### src/rtl/mpu6050_target_pkg.sv
// Shared definitions for the MPU-6050 I2C target emulation.
// Contents: register address map, reset values, FSM state encoding,
// 112-bit sample record and small helper functions.
// Optional feature macro: MPU6050_INT_EN (INT_ENABLE / INT_STATUS registers).
package mpu6050_target_pkg;

  localparam logic [6:0] A_SMPLRT_DIV   = 7'h19;
  localparam logic [6:0] A_CONFIG       = 7'h1A;
  localparam logic [6:0] A_GYRO_CONFIG  = 7'h1B;
  localparam logic [6:0] A_ACCEL_CONFIG = 7'h1C;
  localparam logic [6:0] A_INT_ENABLE   = 7'h38;
  localparam logic [6:0] A_INT_STATUS   = 7'h3A;
  localparam logic [6:0] A_SAMPLE_FIRST = 7'h3B;
  localparam logic [6:0] A_SAMPLE_LAST  = 7'h48;
  localparam logic [6:0] A_PWR_MGMT_1   = 7'h6B;
  localparam logic [6:0] A_WHO_AM_I     = 7'h75;

  localparam int unsigned SAMPLE_BYTES  = 14;
  localparam int unsigned PWR_SLEEP_BIT = 6;

  localparam logic [7:0] RST_CFG        = 8'h00;
  localparam logic [7:0] RST_PWR_MGMT_1 = 8'h40;

  typedef enum logic [2:0] {
    ST_IDLE,
    ST_ADDR,
    ST_ADDR_ACK,
    ST_WR_PTR,
    ST_WR_ACK,
    ST_WR_DATA,
    ST_RD_DATA,
    ST_RD_ACK
  } state_e;

  // MSB word first, matching the register order 0x3B..0x48
  typedef struct packed {
    logic [15:0] accel_x;
    logic [15:0] accel_y;
    logic [15:0] accel_z;
    logic [15:0] temp;
    logic [15:0] gyro_x;
    logic [15:0] gyro_y;
    logic [15:0] gyro_z;
  } sample_t;

  function automatic logic maj3(input logic [2:0] v);
    return (v[0] & v[1]) | (v[0] & v[2]) | (v[1] & v[2]);
  endfunction

  // Byte idx (0 = ACCEL_XOUT_H) of a sample record
  function automatic logic [7:0] sample_byte(input sample_t s, input logic [3:0] idx);
    logic [111:0] flat;
    logic [7:0]   b;
    flat = s;
    b    = '0;
    for (int unsigned i = 0; i < SAMPLE_BYTES; i++) begin
      if (idx == 4'(i)) b = flat[8*(SAMPLE_BYTES-1-i) +: 8];
    end
    return b;
  endfunction

endpackage

### src/rtl/mpu6050_i2c_target_if.sv
// I2C pin bundle between the bus (initiator side) and the target.
//   scl_i, sda_i : pin levels seen by the target (asynchronous)
//   sda_oe       : 1 = target pulls SDA low (open-drain)
interface mpu6050_i2c_target_if;
  logic scl_i;
  logic sda_i;
  logic sda_oe;

  modport master (output scl_i, output sda_i, input sda_oe);
  modport slave  (input scl_i, input sda_i, output sda_oe);
endinterface

### src/rtl/i2c_bus_cond.sv
// I2C input conditioning: 2-flop synchronizers, 3-sample majority filter,
// SCL edge strobes and START/STOP strobes.
//   clk, resetn        : system clock, async active-low reset
//   scl_i, sda_i       : raw pin inputs
//   sda_f              : filtered SDA level
//   scl_rise, scl_fall : one-cycle strobes on filtered SCL edges
//   start_det, stop_det: one-cycle strobes for START / STOP
module i2c_bus_cond
  import mpu6050_target_pkg::*;
(
  input  logic clk,
  input  logic resetn,
  input  logic scl_i,
  input  logic sda_i,
  output logic sda_f,
  output logic scl_rise,
  output logic scl_fall,
  output logic start_det,
  output logic stop_det
);

  logic [1:0] scl_sync_q, scl_sync_d, sda_sync_q, sda_sync_d;
  logic [2:0] scl_hist_q, scl_hist_d, sda_hist_q, sda_hist_d;
  logic       scl_filt_q, scl_filt_d, sda_filt_q, sda_filt_d;
  logic       scl_prev_q, scl_prev_d, sda_prev_q, sda_prev_d;

  always_comb begin
    scl_sync_d = {scl_sync_q[0], scl_i};
    sda_sync_d = {sda_sync_q[0], sda_i};
    scl_hist_d = {scl_hist_q[1:0], scl_sync_q[1]};
    sda_hist_d = {sda_hist_q[1:0], sda_sync_q[1]};
    scl_filt_d = maj3(scl_hist_q);
    sda_filt_d = maj3(sda_hist_q);
    scl_prev_d = scl_filt_q;
    sda_prev_d = sda_filt_q;
  end

  // Bus idles high, so everything resets to 1
  always_ff @(posedge clk or negedge resetn) begin
    if (!resetn) begin
      scl_sync_q <= '1;
      sda_sync_q <= '1;
      scl_hist_q <= '1;
      sda_hist_q <= '1;
      scl_filt_q <= 1'b1;
      sda_filt_q <= 1'b1;
      scl_prev_q <= 1'b1;
      sda_prev_q <= 1'b1;
    end else begin
      scl_sync_q <= scl_sync_d;
      sda_sync_q <= sda_sync_d;
      scl_hist_q <= scl_hist_d;
      sda_hist_q <= sda_hist_d;
      scl_filt_q <= scl_filt_d;
      sda_filt_q <= sda_filt_d;
      scl_prev_q <= scl_prev_d;
      sda_prev_q <= sda_prev_d;
    end
  end

  assign sda_f     = sda_filt_q;
  assign scl_rise  =  scl_filt_q & ~scl_prev_q;
  assign scl_fall  = ~scl_filt_q &  scl_prev_q;
  // SDA edge qualified by SCL being high on both sides of the edge
  assign start_det = scl_filt_q & scl_prev_q &  sda_prev_q & ~sda_filt_q;
  assign stop_det  = scl_filt_q & scl_prev_q & ~sda_prev_q &  sda_filt_q;

endmodule

### src/rtl/mpu6050_i2c_target.sv
// MPU-6050 register-subset I2C target.
//   clk, resetn  : 100 MHz clock, async active-low reset
//   bus          : I2C pins (slave modport: scl_i, sda_i in; sda_oe out)
//   sample_data  : ACCEL_X..GYRO_Z, 16 bits each, MSB word first
//   sample_valid : one-cycle strobe capturing sample_data into the shadow
//   sleep_o      : PWR_MGMT_1[6]
//   busy_o       : high from an addressed START until STOP
//   int_o        : INT_ENABLE[0] & DATA_RDY (only with MPU6050_INT_EN)
// Optional feature macro: MPU6050_INT_EN.
module mpu6050_i2c_target
  import mpu6050_target_pkg::*;
#(
  parameter logic [6:0] I2C_ADDR     = 7'h68,
  parameter logic [7:0] WHO_AM_I_VAL = 8'h68
) (
  input  logic                 clk,
  input  logic                 resetn,
  mpu6050_i2c_target_if.slave  bus,
  input  logic [111:0]         sample_data,
  input  logic                 sample_valid,
  output logic                 sleep_o,
  output logic                 busy_o
`ifdef MPU6050_INT_EN
  ,
  output logic                 int_o
`endif
);

  logic sda_f, scl_rise, scl_fall, start_det, stop_det;

  i2c_bus_cond u_cond (
    .clk       (clk),
    .resetn    (resetn),
    .scl_i     (bus.scl_i),
    .sda_i     (bus.sda_i),
    .sda_f     (sda_f),
    .scl_rise  (scl_rise),
    .scl_fall  (scl_fall),
    .start_det (start_det),
    .stop_det  (stop_det)
  );

  state_e     state_q, state_d;
  logic [3:0] cnt_q, cnt_d;
  logic [7:0] sh_q, sh_d;
  logic [6:0] tx_q, tx_d;
  logic [6:0] ptr_q, ptr_d;
  logic       rw_q, rw_d;
  logic       mack_q, mack_d;
  logic       sda_oe_q, sda_oe_d;
  logic       busy_q, busy_d;
  logic       wr_en, load_rd;
  logic [7:0] rd_data;

  logic [7:0] smplrt_q, smplrt_d, cfg_q, cfg_d, gyro_q, gyro_d, accel_q, accel_d;
  logic [7:0] pwr_q, pwr_d;
  sample_t    shadow_q, shadow_d, live_q, live_d;
  logic       pending_q, pending_d;
  logic       copy;

`ifdef MPU6050_INT_EN
  logic int_en_q, int_en_d, data_rdy_q, data_rdy_d, rd_status_q, rd_status_d;
  logic clr_rdy;
`endif

  // Register read mux at the current pointer
  always_comb begin
    rd_data = '0;
    if (ptr_q >= A_SAMPLE_FIRST && ptr_q <= A_SAMPLE_LAST)
      rd_data = sample_byte(live_q, 4'(ptr_q - A_SAMPLE_FIRST));
    case (ptr_q)
      A_SMPLRT_DIV:   rd_data = smplrt_q;
      A_CONFIG:       rd_data = cfg_q;
      A_GYRO_CONFIG:  rd_data = gyro_q;
      A_ACCEL_CONFIG: rd_data = accel_q;
      A_PWR_MGMT_1:   rd_data = pwr_q;
      A_WHO_AM_I:     rd_data = WHO_AM_I_VAL;
`ifdef MPU6050_INT_EN
      A_INT_ENABLE:   rd_data = {7'b0, int_en_q};
      A_INT_STATUS:   rd_data = {7'b0, data_rdy_q};
`endif
      default: ;
    endcase
  end

  // Protocol FSM. Bits are sampled on filtered SCL rise; every SDA drive
  // decision is taken on the filtered SCL fall and lands one clk later.
  always_comb begin
    state_d  = state_q;
    cnt_d    = cnt_q;
    sh_d     = sh_q;
    tx_d     = tx_q;
    ptr_d    = ptr_q;
    rw_d     = rw_q;
    mack_d   = mack_q;
    sda_oe_d = sda_oe_q;
    busy_d   = busy_q;
    wr_en    = 1'b0;
    load_rd  = 1'b0;
`ifdef MPU6050_INT_EN
    clr_rdy     = 1'b0;
    rd_status_d = rd_status_q;
`endif
    if (stop_det) begin
      state_d  = ST_IDLE;
      sda_oe_d = 1'b0;
      busy_d   = 1'b0;
    end else if (start_det) begin
      state_d  = ST_ADDR;
      cnt_d    = '0;
      sda_oe_d = 1'b0;
    end else begin
      case (state_q)
        ST_IDLE: ;
        ST_ADDR: begin
          if (scl_rise) begin
            sh_d  = {sh_q[6:0], sda_f};
            cnt_d = cnt_q + 4'd1;
          end else if (scl_fall && cnt_q == 4'd8) begin
            if (sh_q[7:1] == I2C_ADDR) begin
              state_d  = ST_ADDR_ACK;
              sda_oe_d = 1'b1;
              rw_d     = sh_q[0];
              busy_d   = 1'b1;
            end else begin
              state_d  = ST_IDLE;
              sda_oe_d = 1'b0;
            end
          end
        end
        ST_ADDR_ACK: begin
          if (scl_fall) begin
            if (rw_q) begin
              state_d = ST_RD_DATA;
              load_rd = 1'b1;
            end else begin
              state_d  = ST_WR_PTR;
              sda_oe_d = 1'b0;
              cnt_d    = '0;
            end
          end
        end
        ST_WR_PTR, ST_WR_DATA: begin
          if (scl_rise) begin
            sh_d  = {sh_q[6:0], sda_f};
            cnt_d = cnt_q + 4'd1;
          end else if (scl_fall && cnt_q == 4'd8) begin
            if (state_q == ST_WR_PTR) begin
              ptr_d = sh_q[6:0];
            end else begin
              wr_en = 1'b1;
              ptr_d = ptr_q + 7'd1;
            end
            state_d  = ST_WR_ACK;
            sda_oe_d = 1'b1;
          end
        end
        ST_WR_ACK: begin
          if (scl_fall) begin
            state_d  = ST_WR_DATA;
            sda_oe_d = 1'b0;
            cnt_d    = '0;
          end
        end
        ST_RD_DATA: begin
          if (scl_rise) begin
            cnt_d = cnt_q + 4'd1;
          end else if (scl_fall) begin
            if (cnt_q == 4'd8) begin
              state_d  = ST_RD_ACK;
              sda_oe_d = 1'b0;
              ptr_d    = ptr_q + 7'd1;
`ifdef MPU6050_INT_EN
              clr_rdy  = rd_status_q;
`endif
            end else begin
              sda_oe_d = ~tx_q[6];
              tx_d     = {tx_q[5:0], 1'b0};
            end
          end
        end
        ST_RD_ACK: begin
          if (scl_rise) begin
            mack_d = sda_f;
          end else if (scl_fall) begin
            if (!mack_q) begin
              state_d = ST_RD_DATA;
              load_rd = 1'b1;
            end else begin
              state_d  = ST_IDLE;
              sda_oe_d = 1'b0;
            end
          end
        end
        default: state_d = ST_IDLE;
      endcase
    end
    // Byte load shared by the address-ACK and initiator-ACK paths
    if (load_rd) begin
      sda_oe_d = ~rd_data[7];
      tx_d     = rd_data[6:0];
      cnt_d    = '0;
`ifdef MPU6050_INT_EN
      rd_status_d = (ptr_q == A_INT_STATUS);
`endif
    end
  end

  // Register file, shadow/live sample buffers
  always_comb begin
    smplrt_d  = smplrt_q;
    cfg_d     = cfg_q;
    gyro_d    = gyro_q;
    accel_d   = accel_q;
    pwr_d     = pwr_q;
    shadow_d  = shadow_q;
    live_d    = live_q;
    pending_d = pending_q;
`ifdef MPU6050_INT_EN
    int_en_d   = int_en_q;
    data_rdy_d = data_rdy_q;
`endif
    if (wr_en) begin
      case (ptr_q)
        A_SMPLRT_DIV:   smplrt_d = sh_q;
        A_CONFIG:       cfg_d    = sh_q;
        A_GYRO_CONFIG:  gyro_d   = sh_q;
        A_ACCEL_CONFIG: accel_d  = sh_q;
        A_PWR_MGMT_1:   pwr_d    = sh_q;
`ifdef MPU6050_INT_EN
        A_INT_ENABLE:   int_en_d = sh_q[0];
`endif
        default: ;
      endcase
    end
    // Live registers only change between transfers, so a burst never mixes samples
    copy = pending_q & ~busy_q;
    if (copy) begin
      live_d    = shadow_q;
      pending_d = 1'b0;
    end
    // A strobe coinciding with the copy stays pending for the next copy
    if (sample_valid && !pwr_q[PWR_SLEEP_BIT]) begin
      shadow_d  = sample_t'(sample_data);
      pending_d = 1'b1;
    end
`ifdef MPU6050_INT_EN
    if (clr_rdy) data_rdy_d = 1'b0;
    if (copy)    data_rdy_d = 1'b1;
`endif
  end

  always_ff @(posedge clk or negedge resetn) begin
    if (!resetn) begin
      state_q   <= ST_IDLE;
      cnt_q     <= '0;
      sh_q      <= '0;
      tx_q      <= '0;
      ptr_q     <= '0;
      rw_q      <= 1'b0;
      mack_q    <= 1'b1;
      sda_oe_q  <= 1'b0;
      busy_q    <= 1'b0;
      smplrt_q  <= RST_CFG;
      cfg_q     <= RST_CFG;
      gyro_q    <= RST_CFG;
      accel_q   <= RST_CFG;
      pwr_q     <= RST_PWR_MGMT_1;
      shadow_q  <= '0;
      live_q    <= '0;
      pending_q <= 1'b0;
`ifdef MPU6050_INT_EN
      int_en_q    <= 1'b0;
      data_rdy_q  <= 1'b0;
      rd_status_q <= 1'b0;
`endif
    end else begin
      state_q   <= state_d;
      cnt_q     <= cnt_d;
      sh_q      <= sh_d;
      tx_q      <= tx_d;
      ptr_q     <= ptr_d;
      rw_q      <= rw_d;
      mack_q    <= mack_d;
      sda_oe_q  <= sda_oe_d;
      busy_q    <= busy_d;
      smplrt_q  <= smplrt_d;
      cfg_q     <= cfg_d;
      gyro_q    <= gyro_d;
      accel_q   <= accel_d;
      pwr_q     <= pwr_d;
      shadow_q  <= shadow_d;
      live_q    <= live_d;
      pending_q <= pending_d;
`ifdef MPU6050_INT_EN
      int_en_q    <= int_en_d;
      data_rdy_q  <= data_rdy_d;
      rd_status_q <= rd_status_d;
`endif
    end
  end

  assign bus.sda_oe = sda_oe_q;
  assign sleep_o    = pwr_q[PWR_SLEEP_BIT];
  assign busy_o     = busy_q;
`ifdef MPU6050_INT_EN
  assign int_o      = int_en_q & data_rdy_q;
`endif

endmodule

### src/flat_wrapper.sv
// flat-port wrapper written by rule: the top's interface ports become plain ports
module mpu6050_i2c_target_flat import mpu6050_target_pkg::*;
#(
  parameter logic [6:0] I2C_ADDR     = 7'h68,
  parameter logic [7:0] WHO_AM_I_VAL = 8'h68
)
  (clk, resetn, sample_data, sample_valid, sleep_o, busy_o, bus_scl_i, bus_sda_i, bus_sda_oe);
  mpu6050_i2c_target_if bus_i ();
  input  logic clk;
  input  logic resetn;
  input  logic [111:0] sample_data;
  input  logic sample_valid;
  output logic sleep_o;
  output logic busy_o;
  input wire logic [$bits(bus_i.scl_i)-1:0] bus_scl_i;
  input wire logic [$bits(bus_i.sda_i)-1:0] bus_sda_i;
  output wire logic [$bits(bus_i.sda_oe)-1:0] bus_sda_oe;
  assign bus_i.scl_i = bus_scl_i;
  assign bus_i.sda_i = bus_sda_i;
  assign bus_sda_oe = bus_i.sda_oe;
  mpu6050_i2c_target #(.I2C_ADDR(I2C_ADDR), .WHO_AM_I_VAL(WHO_AM_I_VAL)) u_core (.clk(clk), .resetn(resetn), .bus(bus_i), .sample_data(sample_data), .sample_valid(sample_valid), .sleep_o(sleep_o), .busy_o(busy_o));
endmodule
### config.mk
export PLATFORM = asap7
export DESIGN_NAME = mpu6050_i2c_target_flat
export DESIGN_NICKNAME = d
export VERILOG_FILES = /design/src/rtl/mpu6050_target_pkg.sv /design/src/rtl/mpu6050_i2c_target_if.sv /design/src/rtl/i2c_bus_cond.sv /design/src/rtl/mpu6050_i2c_target.sv /design/src/flat_wrapper.sv
export SDC_FILE = /design/constraint.sdc
export NUM_CORES = 1
export LEC_CHECK = 0
export BUFFER_PORTS_ARGS = -buffer_cell BUFx2_ASAP7_75t_R
export CAP_MARGIN = 20
export CORE_ASPECT_RATIO = 0.5
export CORE_MARGIN = 2
export CORE_UTILIZATION = 30
export CORNER = BC
export CTS_BUF_LIST = BUFx8_ASAP7_75t_R
export DETAILED_ROUTE_END_ITERATION = 12
export SLEW_MARGIN = 20
export SYNTH_ARGS = -nofsm -noshare
export SYNTH_HDL_FRONTEND = slang
export SYNTH_SLANG_ARGS = --single-unit
### constraint.sdc
# times in ps, capacitances in fF
create_clock -name clk -period 400 [get_ports clk]
set_input_delay 20 -clock clk [delete_from_list [all_inputs] [get_ports clk]]
set_output_delay 20 -clock clk [all_outputs]
set_load 0.5 [all_outputs]
### asap7_excerpts/config.mk
# From asap7/config.mk (excerpt)
# The design's config.mk overrides what is set with ?=.
export DONT_USE_CELLS          = *x1p*_ASAP7* *xp*_ASAP7*
export DONT_USE_CELLS          += SDF* ICG*
export MIN_ROUTING_LAYER       ?= M2
export MIN_CLK_ROUTING_LAYER   ?= M4
export MAX_ROUTING_LAYER       ?= M7
### asap7_excerpts/tech.lef
# From asap7/lef/asap7_tech_1x_201209.lef (excerpt)
LAYER M2
  TYPE ROUTING ;
  DIRECTION HORIZONTAL ;
  WIDTH 0.018 ;
  PITCH 0.045 0.036 ;
END M2
LAYER M3
  TYPE ROUTING ;
  DIRECTION VERTICAL ;
  PITCH 0.036 ;
  WIDTH 0.018 ;
END M3
LAYER M4
  TYPE ROUTING ;
  DIRECTION HORIZONTAL ;
  PITCH 0.048 ;
  WIDTH 0.024 ;
END M4
LAYER M5
  TYPE ROUTING ;
  DIRECTION VERTICAL ;
  PITCH 0.048 ;
  WIDTH 0.024 ;
END M5
LAYER M6
  TYPE ROUTING ;
  DIRECTION HORIZONTAL ;
  PITCH 0.064 ;
  WIDTH 0.032 ;
END M6
LAYER M7
  TYPE ROUTING ;
  DIRECTION VERTICAL ;
  PITCH 0.064 ;
  WIDTH 0.032 ;
  TYPE ROUTING ;
  DIRECTION VERTICAL ;
END M7
# From asap7/lef/asap7sc7p5t_28_R_1x_220121a.lef (excerpt)
SITE asap7sc7p5t
  CLASS CORE ;
  SIZE 0.054 BY 0.270 ;
END asap7sc7p5t
### asap7_excerpts/setRC.tcl
# From asap7/setRC.tcl (excerpt)
# kohm/um and fF/um, for estimates until the routed wires are extracted.
set_layer_rc -layer M2 -resistance 4.62311E-02 -capacitance 1.84542E-01
set_layer_rc -layer M3 -resistance 3.63251E-02 -capacitance 1.53955E-01
set_layer_rc -layer M4 -resistance 2.03083E-02 -capacitance 1.89434E-01
set_layer_rc -layer M5 -resistance 1.93005E-02 -capacitance 1.71593E-01
set_layer_rc -layer M6 -resistance 1.18619E-02 -capacitance 1.76146E-01
set_layer_rc -layer M7 -resistance 1.25311E-02 -capacitance 1.47030E-01
set_wire_rc -signal -resistance 3.23151E-02 -capacitance 1.73323E-01
set_wire_rc -clock -resistance 5.13971E-02 -capacitance 1.44549E-01
### asap7_excerpts/cells.lib
/* Excerpt of the cell library that the flow read, with its values unchanged. It holds, for a
   selection of cell families, the type with the most total area after synthesis of run 1. Some
   cells of the worst setup path after synthesis of run 1 are included. Some of that path's arcs
   have their delay table, with only the index points near the path's slews and loads. Where several
   tables fit an arc's edges, the slowest sets its delay; tables that set no delay on this path are
   left out. The other tables are samples, cut to their first index points. Units and nominal
   conditions, the same in each file, are given once. Everything else is left out. */
/* asap7/lib/NLDM/asap7sc7p5t_AO_RVT_FF_nldm_211120.lib.gz */
library (asap7sc7p5t_AO_RVT_FF_nldm_211120) {
  delay_model : table_lookup;
  capacitive_load_unit (1,ff);
  leakage_power_unit : "1pW";
  time_unit : "1ps";
  voltage_unit : "1V";
  nom_temperature : 0;
  nom_voltage : 0.77;
  operating_conditions (PVT_0P77V_0C) {
    process : 1;
    temperature : 0;
    voltage : 0.77;
  }
  power_lut_template (power_template_7x7_x1) {
    variable_1 : input_transition_time;
    variable_2 : total_output_net_capacitance;
  }
  cell (AOI21x1_ASAP7_75t_R) {
    area : 0.11664;
    leakage_power () {
      value : 80.7926;
    }
    pin (Y) {
      direction : output;
      function : "(!A1 * !B) + (!A2 * !B)";
      max_capacitance : 23.04;
      internal_power () {
        related_pin : "B";
        when : "(!A1 * !A2)";
        rise_power (power_template_7x7_x1) {
          index_1 ("5, 10, 20");
          index_2 ("0.36, 0.72");
          values ( \
            "0.3248, 0.329582", \
            "0.319334, 0.321987", \
            "0.323579, 0.324528" \
          );
        }
      }
    }
    pin (A1) {
      direction : input;
      capacitance : 1.23979;
    }
    pin (A2) {
      direction : input;
      capacitance : 1.08977;
    }
    pin (B) {
      direction : input;
      capacitance : 1.24162;
    }
  }
}
/* asap7/lib/NLDM/asap7sc7p5t_INVBUF_RVT_FF_nldm_220122.lib.gz */
library (asap7sc7p5t_INVBUF_RVT_FF_nldm_211120) {
  lu_table_template (delay_template_7x7_x1) {
    variable_1 : input_net_transition;
    variable_2 : total_output_net_capacitance;
  }
  cell (BUFx2_ASAP7_75t_R) {
    area : 0.0729;
    pin (Y) {
      direction : output;
      function : "A";
      max_capacitance : 92.16;
      timing () {
        related_pin : "A";
        timing_sense : positive_unate;
        timing_type : combinational;
        cell_fall (delay_template_7x7_x1) {
          index_1 ("5, 10");
          index_2 ("5.76, 11.52, 23.04");
          values ( \
            "19.421, 26.363, 39.8217", \
            "21.0313, 27.9712, 41.4448" \
          );
        }
      }
    }
    pin (A) {
      direction : input;
      capacitance : 0.577042;
    }
  }
}
/* asap7/lib/NLDM/asap7sc7p5t_OA_RVT_FF_nldm_211120.lib.gz */
library (asap7sc7p5t_OA_RVT_FF_nldm_211120) {
  lu_table_template (delay_template_7x7_x1) {
    variable_1 : input_net_transition;
    variable_2 : total_output_net_capacitance;
  }
  cell (OA21x2_ASAP7_75t_R) {
    area : 0.10206;
    pin (Y) {
      direction : output;
      function : "(A1 * B) + (A2 * B)";
      max_capacitance : 92.16;
      timing () {
        related_pin : "B";
        timing_sense : positive_unate;
        timing_type : combinational;
        when : "(A1 * !A2)";
        cell_rise (delay_template_7x7_x1) {
          index_1 ("5, 10, 20");
          index_2 ("1.44, 2.88");
          values ( \
            "16.2206, 18.7715", \
            "17.1387, 19.688", \
            "18.9316, 21.4773" \
          );
        }
      }
    }
    pin (A1) {
      direction : input;
      capacitance : 0.618357;
    }
    pin (A2) {
      direction : input;
      capacitance : 0.64849;
    }
    pin (B) {
      direction : input;
      capacitance : 0.636321;
    }
  }
}
/* asap7/lib/NLDM/asap7sc7p5t_SIMPLE_RVT_FF_nldm_211120.lib.gz */
library (asap7sc7p5t_SIMPLE_RVT_FF_nldm_250407) {
  lu_table_template (delay_template_7x7) {
    variable_1 : input_net_transition;
    variable_2 : total_output_net_capacitance;
  }
  cell (AND3x1_ASAP7_75t_R) {
    area : 0.08748;
    cell_leakage_power : 64.4823;
    leakage_power () {
      value : 64.4823;
    }
    pin (Y) {
      direction : output;
      function : "(A * B * C)";
      max_capacitance : 46.08;
    }
    pin (A) {
      direction : input;
      capacitance : 0.653322;
    }
    pin (B) {
      direction : input;
      capacitance : 0.612447;
    }
    pin (C) {
      direction : input;
      capacitance : 0.645417;
    }
  }
  cell (NAND2x1_ASAP7_75t_R) {
    area : 0.08748;
    pin (Y) {
      direction : output;
      function : "(!A) + (!B)";
      max_capacitance : 46.08;
      timing () {
        related_pin : "B";
        timing_sense : negative_unate;
        timing_type : combinational;
        cell_rise (delay_template_7x7) {
          index_1 ("5, 10, 20");
          index_2 ("0.72, 1.44");
          values ( \
            "6.22961, 8.31209", \
            "7.80387, 9.91639", \
            "10.0462, 12.84" \
          );
        }
      }
    }
    pin (A) {
      direction : input;
      capacitance : 1.07898;
    }
    pin (B) {
      direction : input;
      capacitance : 1.08055;
    }
  }
  cell (OR2x2_ASAP7_75t_R) {
    area : 0.08748;
    pin (Y) {
      direction : output;
      function : "(A) + (B)";
      max_capacitance : 92.16;
      timing () {
        related_pin : "A";
        timing_sense : positive_unate;
        timing_type : combinational;
        cell_fall (delay_template_7x7) {
          index_1 ("10, 20, 40");
          index_2 ("1.44, 2.88");
          values ( \
            "17.8061, 20.2612", \
            "20.041, 22.4971", \
            "23.4809, 26.0188" \
          );
        }
      }
    }
    pin (A) {
      direction : input;
      capacitance : 0.574119;
    }
    pin (B) {
      direction : input;
      capacitance : 0.572042;
    }
  }
}
/* asap7/lib/NLDM/asap7sc7p5t_SEQ_RVT_FF_nldm_220123.lib */
library (asap7sc7p5t_SEQ_RVT_FF_nldm_220123) {
  lu_table_template (delay_template_7x7) {
    variable_1 : input_net_transition;
    variable_2 : total_output_net_capacitance;
  }
  power_lut_template (passive_power_template_7x1) {
    variable_1 : input_transition_time;
  }
  cell (DFFASRHQNx1_ASAP7_75t_R) {
    area : 0.37908;
    leakage_power () {
      value : 190.671;
    }
    pin (QN) {
      direction : output;
      function : "IQN";
      max_capacitance : 46.08;
      timing () {
        related_pin : "CLK";
        timing_sense : non_unate;
        timing_type : rising_edge;
        cell_fall (delay_template_7x7) {
          index_1 ("5, 10");
          index_2 ("1.44, 2.88, 5.76, 11.52");
          values ( \
            "40.4407, 46.7566, 56.3899, 71.9257", \
            "41.9779, 48.2945, 57.9249, 73.4601" \
          );
        }
      }
    }
    pin (CLK) {
      direction : input;
      capacitance : 0.503152;
      internal_power () {
        when : "(!D * !RESETN * !SETN * !QN)";
        rise_power (passive_power_template_7x1) {
          index_1 ("5, 10");
          values ( \
            "0.3345, 0.32966" \
          );
        }
      }
    }
    pin (D) {
      direction : input;
      capacitance : 0.623429;
    }
    pin (RESETN) {
      direction : input;
      capacitance : 0.802909;
    }
    pin (SETN) {
      direction : input;
      capacitance : 1.16446;
    }
    ff (IQN,IQNN) {
      clear : "!SETN";
      clocked_on : "CLK";
      next_state : "!D";
      preset : "!RESETN";
    }
  }
}
; Word level (Yosys, flattened, before mapping)
; Cells that the tools add are included.
[word_totals]
inputBits = 117
ff_bits = 312
output_inout_bits = 3
elab_cells = 263
[op_classes]
mux = 95
n_lt_le_gt_ge = 2
n_addsub = 3
n_bitwise = 28
n_reduce_logical = 32
n_eq_ne = 66
[op_table]
columns = operator, n
row1 = $mux 8, 15
row2 = $mux 7, 13
row3 = $pmux 8 s6, 1
row4 = $mux 3, 15
row5 = $ne 4x1->1 const B, 10
row6 = $mux 1, 38
row7 = $ne 5x1->1 const B, 7
row8 = $eq 4x4->1 const B, 7
row9 = $eq 7x5->1 const B, 4
row10 = $mux 4, 7
row11 = $eq 7x7->1 const B, 3
row12 = $ne 5x5->1 const B, 4
row13 = $pmux 3 s6, 1
row14 = $reduce_and 6->1, 3
row15 = $eq 4x3->1 const B, 4
row16 = $ne 4x4->1 const B, 4
row17 = $and 1x1->1, 14
row18 = $ne 2x2->1 const B, 7
row19 = $pmux 7 s2, 1
row20 = $reduce_bool 2->1, 7
row21 = $reduce_and 13->1, 1
row22 = $eq 3x3->1 const B, 4
row23 = $pmux 4 s3, 1
row24 = $reduce_and 12->1, 1
row25 = 30 further kinds, 54

; Longest topological paths before layout
; Gate-level depths: netlist of run 1.
[logic_depth]
ltp_word = 20
depth_mapped = 10
mapped_depth_nobuf = 6

; Modules after synthesis
; Synthesis of run 1 repeated with hierarchy kept, for this count alone.
[hier_totals]
cells_unflattened = 1419
area_unflattened_um2 = 223.482
[by_module_without_submodules]
columns = module, n_inst, seq_area_each_um2, area_each_um2, cells_each
row1 = mpu6050_i2c_target, 1, 112.966, 216.805, 1384
row2 = i2c_bus_cond, 1, 5.307, 6.678, 35

; Worst setup path after synthesis of run 1
; No wires, ideal clock.
[synth_timing]
path_type = register to register
start = reg u_core.ptr_q[1]
end = reg u_core.pwr_q[5]
period_less_slack_ps = 230.8
stages_incl_launch_ff = 10
t_required_ps = 385.3
setup_time_ps = 14.7
t_arrival_ps = 216.1
slack_ps = 169.2
path_buffers = 3
cell_sequence = DFFASRHQNx1 OR2x2 OR3x1 BUFx2 OR2x2 BUFx3 OR2x2 BUFx3 NAND2x1 OA21x2
[synth_via]
elab_chain_len = 2
[synth_lines]
columns = element, line
row1 = "start, declared", mpu6050_i2c_target.sv:47  ; logic [6:0] ptr_q, ptr_d;
row2 = "start signal, assigned", mpu6050_i2c_target.sv:282  ; ptr_q <= ptr_d;
row3 = $eq 7x7->1, mpu6050_i2c_target.sv:224  ; case (ptr_q)
row4 = $reduce_and 2->1 (no source line), n/a
row5 = "end signal, assigned", mpu6050_i2c_target.sv:291  ; pwr_q <= pwr_d;
row6 = "end, declared", mpu6050_i2c_target.sv:56  ; logic [7:0] pwr_q, pwr_d;
; No other way between the ends.
; A chain may end at the register's enable or synchronous reset.

; Worst setup path in the final report of run 1
[layout_timing]
start = reg u_core.ptr_q[3]
end = reg u_core.gyro_q[6]
[layout_via]
elab_chain_len = 2
[layout_lines]
columns = element, line
row1 = $eq 7x5->1, mpu6050_i2c_target.sv:224
row2 = $reduce_and 2->1 (no source line), n/a
row3 = "end signal, assigned", mpu6050_i2c_target.sv:289  ; gyro_q <= gyro_d;
row4 = "end, declared", mpu6050_i2c_target.sv:55  ; logic [7:0] smplrt_q, smplrt_d, cfg_q, cfg_d, gyro_q, gyro_d, accel_q, accel_d;
; No other way between the ends.

; Use of the excerpt's cells after synthesis of run 1
[synth_cells_by_type]
columns = cell_type, n, area_um2
row1 = DFFASRHQNx1, 312, 118.273
row2 = AOI21x1, 146, 17.029
row3 = AND3x1, 129, 11.285
row4 = BUFx2, 94, 6.853
row5 = NAND2x1, 51, 4.461
row6 = OA21x2, 43, 4.389
row7 = OR2x2, 17, 1.487
row8 = other types (38), 604, 58.495
row9 = all cells, 1396, 222.272

; Worst setup path after synthesis of run 1, arc by arc
; No wires, ideal clock.
[synth_path_start]
path_type = register to register
launch_clock_arrival_ps = 0.0
[synth_arcs]
columns = cell_type, arc, edges, in_slew_ps, fanout, load_cap_fF, arc_delay_ps, t_out_ps
row1 = DFFASRHQNx1, CLK -> QN, rise -> fall, 0.0, 7, 4.79, 51.6, 51.6
row2 = OR2x2, B -> Y, fall -> fall, 35.9, 2, 1.22, 24.0, 75.6
row3 = OR3x1, C -> Y, fall -> fall, 8.3, 1, 0.58, 19.8, 95.5
row4 = BUFx2, A -> Y, fall -> fall, 7.9, 9, 5.97, 20.6, 116.1
row5 = OR2x2, A -> Y, fall -> fall, 17.8, 1, 0.69, 18.3, 134.4
row6 = BUFx3, A -> Y, fall -> fall, 6.3, 9, 7.46, 18.3, 152.7
row7 = OR2x2, A -> Y, fall -> fall, 15.5, 1, 0.69, 17.8, 170.5
row8 = BUFx3, A -> Y, fall -> fall, 6.3, 10, 9.55, 20.1, 190.5
row9 = NAND2x1, B -> Y, fall -> rise, 18.8, 1, 0.64, 9.5, 200.0
row10 = OA21x2, B -> Y, rise -> rise, 12.4, 1, 0.62, 16.1, 216.1
[synth_capture]
t_arrival_ps = 216.1
t_required_ps = 385.3
slack_ps = 169.2

==> flow_summary.yaml, run 1 <==
floorplan:
  dieArea_um2: 987.9
  num_rows: 70
  die_x_um: 42.49
  die_y_um: 23.25
  start_util: 0.3063
  coreArea_um2: 725.6
  pin_count: 120
grt:
  grt_start_max_net_pins: 99
  grt_pass1_wl_um: 8752
  grt_pass1_vias: 15710
  overflow: 0
  grt_usage: 0.06871
yosys:
  synthArstFlopShare: 1.000
  synth.most_common_cell: "DFFASRHQNx1"
  ys_ff_latch: 312
  syn_inst: 1396
  ys_types: 45
  synthTopCellsByArea: "DFFASRHQNx1 (53%), AOI21x1 (7.7%), AO21x1 (6.3%), AND3x1 (5.1%), NOR2x1 (5.0%)"
  ys_seq_area_frac: 0.5321
  syn_avg_cell_area_um2: 0.1592
  yosysTopAreaCell: "DFFASRHQNx1"
  synth_area_um2: 222.3
  yosys_warnings: 1
  ys.flop_type: "DFFASRHQNx1"
  yosysTopAreaCellShare: 0.5321
  netlist_top_cells_count: "DFFASRHQNx1 (312), AO21x1 (160), AOI21x1 (146)"
cells_and_area:
  drive_gt1_frac: 0.3526
  syn_to_final_growth_pct: 27.12
  fillers: 3380
  final_cell_area_um2: 282.6
  antenna_cells: 0
  nets: 2301
setup_path:
  crit_type: "flop to flop"
  start_kind: "flop"
  end_kind: "flop"
  cp.required_ps: 449
  crit_fanout: 14
  arrival_ps: 347
timing:
  setup_tns_ps: 0
  min_period_ps: 297.9
  drv_slew: 0
  timing.hold.ws_ps: 2.596
  fin_skew_ps: 4.918
  timing.fmax_mhz: 3356
  fin_crit_sh: 0.7449
  tightestPinTransition_ps: 233.9
  slew_headroom: 0.2691
  rsz0062_at_grt: "no"
  setup-violations-final: 0
  hold_violations: 0
place:
  placed_area_um2: 244.0
  hpwl_um: 3895
  place.gp.congestion: 0.5878
  portBuffers: 119
drt:
  route.m4.wl_um: 523
  wl_per_cell_um: 2.410
  m3WireLength_um: 2864
  viasPerCell: 7.166
  drt.antenna.violating_nets: 0
  drc: 0
  wirelength_m2_um: 2141
  drt-initial-drc-count: 524
  vias: 17090
  finalWirelength_um: 5748
  dr.pass1.iters: 6
cts:
  path_clk_slew_ps: 13
  clock_path_buffers: 3
  cts_tree: "done"
  clock_sinks: 312
  clock-root-buffer: "BUFx8"
  clk_latency_ps: 66
  cts_made_buffers: 37
  h-tree-depth: 2
min_path:
  holdCritPathClass: "primary input to flop"
outcome:
  status: "completed"
power_and_ir_drop:
  p_leak_nw: 132.8
  p_per_area_nw_per_um2: 9649
  vdd_drop_max_v: 0.002896
run:
  maxCapViolations: 0
[cell families after synthesis]
kind of cell / Yosys count / synth area share
simple gates: 475 / 0.1915
compound gates: 448 / 0.2229
flops: 312 / 0.5321
buf+inv: 152 / 0.04815
fa+ha+maj: 5 / 0.002952
xor+xnor: 3 / 0.002165
other cells: 1 / 0.0001968
[power breakdown]
part	switching (mW)	internal [mW]	total, mW
sequential	0.141	1.05	1.19
combinational	0.280	0.280	0.560
clock	0.435	0.542	0.977
total	0.856	1.87	2.73
[registers in the layout (all words and copies together) (netlist names), 2 cells and up]
register,count
u_core.accel_q,8
u_core.cfg_q,8
u_core.cnt_q,4
u_core.gyro_q,8
u_core.live_q,112
u_core.ptr_q,7
u_core.pwr_q,8
u_core.sh_q,8
u_core.shadow_q,112
u_core.smplrt_q,8
u_core.state_q,3
u_core.tx_q,7
u_core.u_cond.scl_hist_q,3
u_core.u_cond.scl_sync_q,2
u_core.u_cond.sda_hist_q,3
u_core.u_cond.sda_sync_q,2
[final timing paths]
check / startpoint / to / slack [ps] / depth (start not counted)
max: u_core.ptr_q[3] / u_core.gyro_q[6] / 102 / 6
min: sample_data[9] / u_core.shadow_q[9] / 3 / 5
max reg2reg: u_core.ptr_q[3] / u_core.gyro_q[6] / 102 / 6
min reg2reg: u_core.u_cond.sda_sync_q[1] / u_core.u_cond.sda_hist_q[0] / 31 / 1
max in group asynchronous: resetn / u_core.pwr_q[7] / 269 / 7
min in group asynchronous: resetn / u_core.u_cond.sda_prev_q / 18 / 6
[layout by cell type, fill, tap and decap left out, types with 3 or more instances in the layout]
cell type and count:
AO22x1 3, BUFx6f 8, OAI21x1 9, OA211x2 17, AO32x1 7, AO221x1 10, AOI211x1 3, INVx1 51
OA33x2 5, AND2x2 54, NAND2x1 50, MAJx2 5, AOI22x1 5, INVx3 4, AO21x1 160, DFFASRHQNx1 312
OR3x2 3, OAI22x1 11, AND5x1 4, OA22x2 20, OR2x2 17, BUFx3 20, OR3x1 56, AOI21x1 146
AND4x1 10, TIEHIx1 312, OR4x1 9, INVx2 4, BUFx8 47, AOI221x1 5, OR5x1 7, NOR2x1 128
BUFx2 517, OA21x2 43, AND3x1 129
[timing repair]
action | 4_1_cts | 5_1_grt
resized for setup | 0 | 0
endpoints found under the hold margin | 187 | 1
setup buffers | 0 | 0
hold buffers | 398 | 1
[final cells by class]
cell class	count	area (um^2)	share of cell area
tap	176	5.132	0.01816
multi-input combinational	931	93.40	0.3305
inverter	44	2.027	0.007172
tie	312	13.65	0.04830
clock buffer	47	8.223	0.02910
clock inverter	17	0.9331	0.003302
sequential	312	118.3	0.4186
timing repair buffer	546	40.93	0.1448
[per-stage QoR]
| stage | instances | setup WS, ps | util | power [mW] |
|---|---|---|---|---|
| after global placement | 1921 | 116.7 | 0.3362 | 1.656 |
| after CTS | 2383 | 108.0 | 0.3888 | 2.728 |
| after detailed placement | 1921 | 111.9 | 0.3362 | 1.658 |
| after floorplan | 1707 | 169.2 | - | 1.543 |
| after global routing | 2385 | 98.56 | 0.3894 | 2.804 |
| final | 2385 | 102.1 | 0.3894 | 2.726 |
[metal layers]
layer,share of wire,track usage
M2,0.37,0.1585
M3,0.50,0.1413
M4,0.091,0.01685
M5,0.037,0.01760
M6,0.00087,0
M7,0,0
[worst max-delay path, cell delays in order (launching register included)]
cell	delay (ps)
DFFASRHQNx1	74
BUFx3	36
OR5x1	45
OR4x1	49
OR2x2	40
NAND2x1	13
OA21x2	17
(Power assumes the default switching activity.)
==> run 2, diff against run 1 <==
- ABC_AREA: not set -> 1
- clock period: 400 -> 299 ps (I/O delays scaled with it)
==> run 2 against run 1 <==
Compared with the run above:
- global-route usage decreased by 0.43 points
- synthesized area decreased by 0.94%
- critical path type unchanged
- sequential power increased by 19%
- highest routed layer is now M5
- largest power group unchanged
- largest cell class unchanged
==> flow_summary.yaml, run 2 <==
outcome:
  status: "completed"
power_and_ir_drop:
  p_switching_mw: 1.021
  vdd_drop_max_v: 0.003540
  seqPwrFrac: 0.421
  switching_share: 0.3015
  p_leak_nw: 131.2
  combPwrFrac: 0.198
  p_clk_frac: 0.381
  p_per_area_nw_per_um2: 11720
  internal-power_mw: 2.365
place:
  dp_cells: 2012
  hpwl_um: 3603
  dp_slack_ps: 49.51
  place.gp.congestion: 0.5604
  placed_area_um2: 245.2
  portBuffers: 119
drt:
  m3WireLength_um: 2728
  vias: 16480
  wirelength_m2_um: 1973
  dr.pass1.iters: 4
  finalWirelength_um: 5349
  route.m4.wl_um: 393
  drt.antenna.violating_nets: 0
  drt-initial-drc-count: 458
  viasPerCell: 6.489
  wl_per_cell_um: 2.106
  drc: 0
grt:
  grt_use_m4: 0.01414
  overflow: 0
  grtUsagem2: 0.1428
  grt_busiest_layer: "M2"
  grt_pass1_wl_um: 8186
  m3_usage: 0.1361
  grt_pass1_vias: 15320
  grt_usage: 0.06437
  grt_start_max_net_pins: 67
floorplan:
  dieArea_um2: 979.8
  pin_count: 120
  num_rows: 70
  die_y_um: 23.16
  start_util: 0.3047
  coreArea_um2: 722.6
  die_x_um: 42.31
setup_path:
  crit_type: "flop to flop"
  cp.required_ps: 348
  start_kind: "flop"
  end_kind: "flop"
  crit_fanout: 14
  arrival_ps: 303
yosys:
  ys_seq_area_frac: 0.5372
  synthTopCellsByArea: "DFFASRHQNx1 (54%), NOR2x1 (12%), AO21x1 (11%), OAI21x1 (3.8%), INVx1 (2.7%)"
  syn_avg_cell_area_um2: 0.1517
  syn_inst: 1451
  synthArstFlopShare: 1.000
  ys_ff_latch: 312
  netlist_top_cells_count: "DFFASRHQNx1 (312), NOR2x1 (299), AO21x1 (288)"
  yosys_warnings: 1
  ys.flop_type: "DFFASRHQNx1"
  yosysTopAreaCell: "DFFASRHQNx1"
  ys_types: 42
  synth_area_um2: 220.2
  yosysTopAreaCellShare: 0.5372
  synth.most_common_cell: "DFFASRHQNx1"
cts:
  cts_tree: "done"
  path_clk_slew_ps: 13
  clock_path_buffers: 3
  cts_resized: 0
  postCtsSetupBuffers: 0
  clock_sinks: 312
  clk_latency_ps: 65
  clock-root-buffer: "BUFx8"
  h-tree-depth: 2
  cts_made_buffers: 37
timing:
  tightestPinTransition_ps: 134.7
  fin_crit_sh: 0.8479
  setup-violations-final: 0
  setup_tns_ps: 0
  rsz0062_at_grt: "no"
  hold_violations: 0
  fin_ws_ps: 45.49
  timing.fmax_mhz: 3945
  min_period_ps: 253.5
  fin_skew_ps: 3.829
  drv_slew: 0
  slew_headroom: 0.5789
cells_and_area:
  antenna_cells: 0
  stdcell_count: 2540
  fillers: 3380
  top_regs: "u_core.live_q: 112 flops, u_core.shadow_q: 112 flops"
  drive_gt1_frac: 0.3202
  nets: 2458
  mostFrequentLayoutCells: "BUFx2 (582), DFFASRHQNx1 (312), TIEHIx1 (312)"
  final_common_cell: "BUFx2"
  finish.utilization: 0.3998
  final_cell_area_um2: 288.9
  syn_to_final_growth_pct: 31.20
min_path:
  holdCritPathClass: "primary input to flop"
run:
  maxCapViolations: 0
## run 2: cell types whose count changed after synthesis, sizes merged, moves of 16 or more
cell	previous run	this run
NOR2	128	304
AO21	160	296
AOI21	146	30
INV	44	153
AND3	129	25
OAI21	9	71
OR3	60	2
BUF	108	69
AND2	55	21
NAND2	51	73
OA21	43	23
OA22	20	1
OR2	18	1
OA211	17	1
## run 2: worst max-delay path, cell delays in order (launching register included)
cell and delay (ps):
DFFASRHQNx1 68, NOR2x2 42, NAND2x2 23, INVx1 30
AOI211x1 30, NAND3x1 22, AOI21x1 10, OAI21x1 9
## run 2: per-stage QoR
| stage | hold WS, ps | total power, mW |
|---|---|---|
| after floorplan | -10.84 | 1.820 |
| after global placement | 16.06 | 1.952 |
| after detailed placement | 16.13 | 1.955 |
| after CTS | -5.061 | 3.382 |
| after global routing | 5.578 | 3.497 |
| final | 10.13 | 3.386 |
## run 2: power groups by stage
stage | Clock, mW | Combinational (mW) | Sequential, mW
2_1_floorplan | 0 | 0.390 | 1.43
3_3_place_gp | 0 | 0.502 | 1.45
3_5_place_dp | 0 | 0.505 | 1.45
4_1_cts | 1.31 | 0.648 | 1.43
5_1_grt | 1.36 | 0.707 | 1.43
6_report | 1.29 | 0.672 | 1.42
## run 2: cells by family (layout without fill, tap and decap cells)
kind of cell	after synthesis	in the layout	synth area share
XOR/XNOR	2	2	0.001457
adder cells (fa/ha/maj)	2	2	0.001192
AO/OA/AOI/OAI	459	459	0.2112
flip-flops	312	312	0.5372
AND/OR/NAND/NOR	453	453	0.1915
buffers and inverters	222	824	0.05721
other	1	312	0.0001987
## run 2: final timing paths
check / cells after the start / from / slack, ps / end
setup / recovery: 7 / u_core.ptr_q[3] / 45 / u_core.tx_q[3]
hold / removal: 6 / sample_data[101] / 10 / u_core.shadow_q[101]
hold reg to reg: 1 / u_core.u_cond.sda_sync_q[1] / 31 / u_core.u_cond.sda_hist_q[0]
min in group asynchronous: 5 / resetn / 12 / u_core.u_cond.scl_hist_q[2]
max in group asynchronous: 8 / resetn / 182 / u_core.pwr_q[6]
setup reg to reg: 7 / u_core.ptr_q[3] / 45 / u_core.tx_q[3]
## run 2: area by class of cell
cell class	count	area, um^2	share of cell area
well taps	176	5.132	0.01777
tie cells	312	13.65	0.04724
clock inverters	15	1.006	0.003483
inverters	153	7.100	0.02458
repair buffers	609	46.07	0.1595
flip-flops and latches	312	118.3	0.4094
multi-input cells	916	89.40	0.3095
clock buffers	47	8.223	0.02847
## run 2: timing repair
action | CTS | global route
endpoints found under the setup margin | 0 | 0
hold buffers | 416 | 48
hold endpoints to repair | 186 | 48
## run 2: per-layer routing
layer / share of wire / vias to the layer above
M2: 0.37 / 9243
M4: 0.073 / 206
M7: 0 / -
M3: 0.51 / 837
M1: - / 6195
M6: 0 / 0
M5: 0.047 / 0
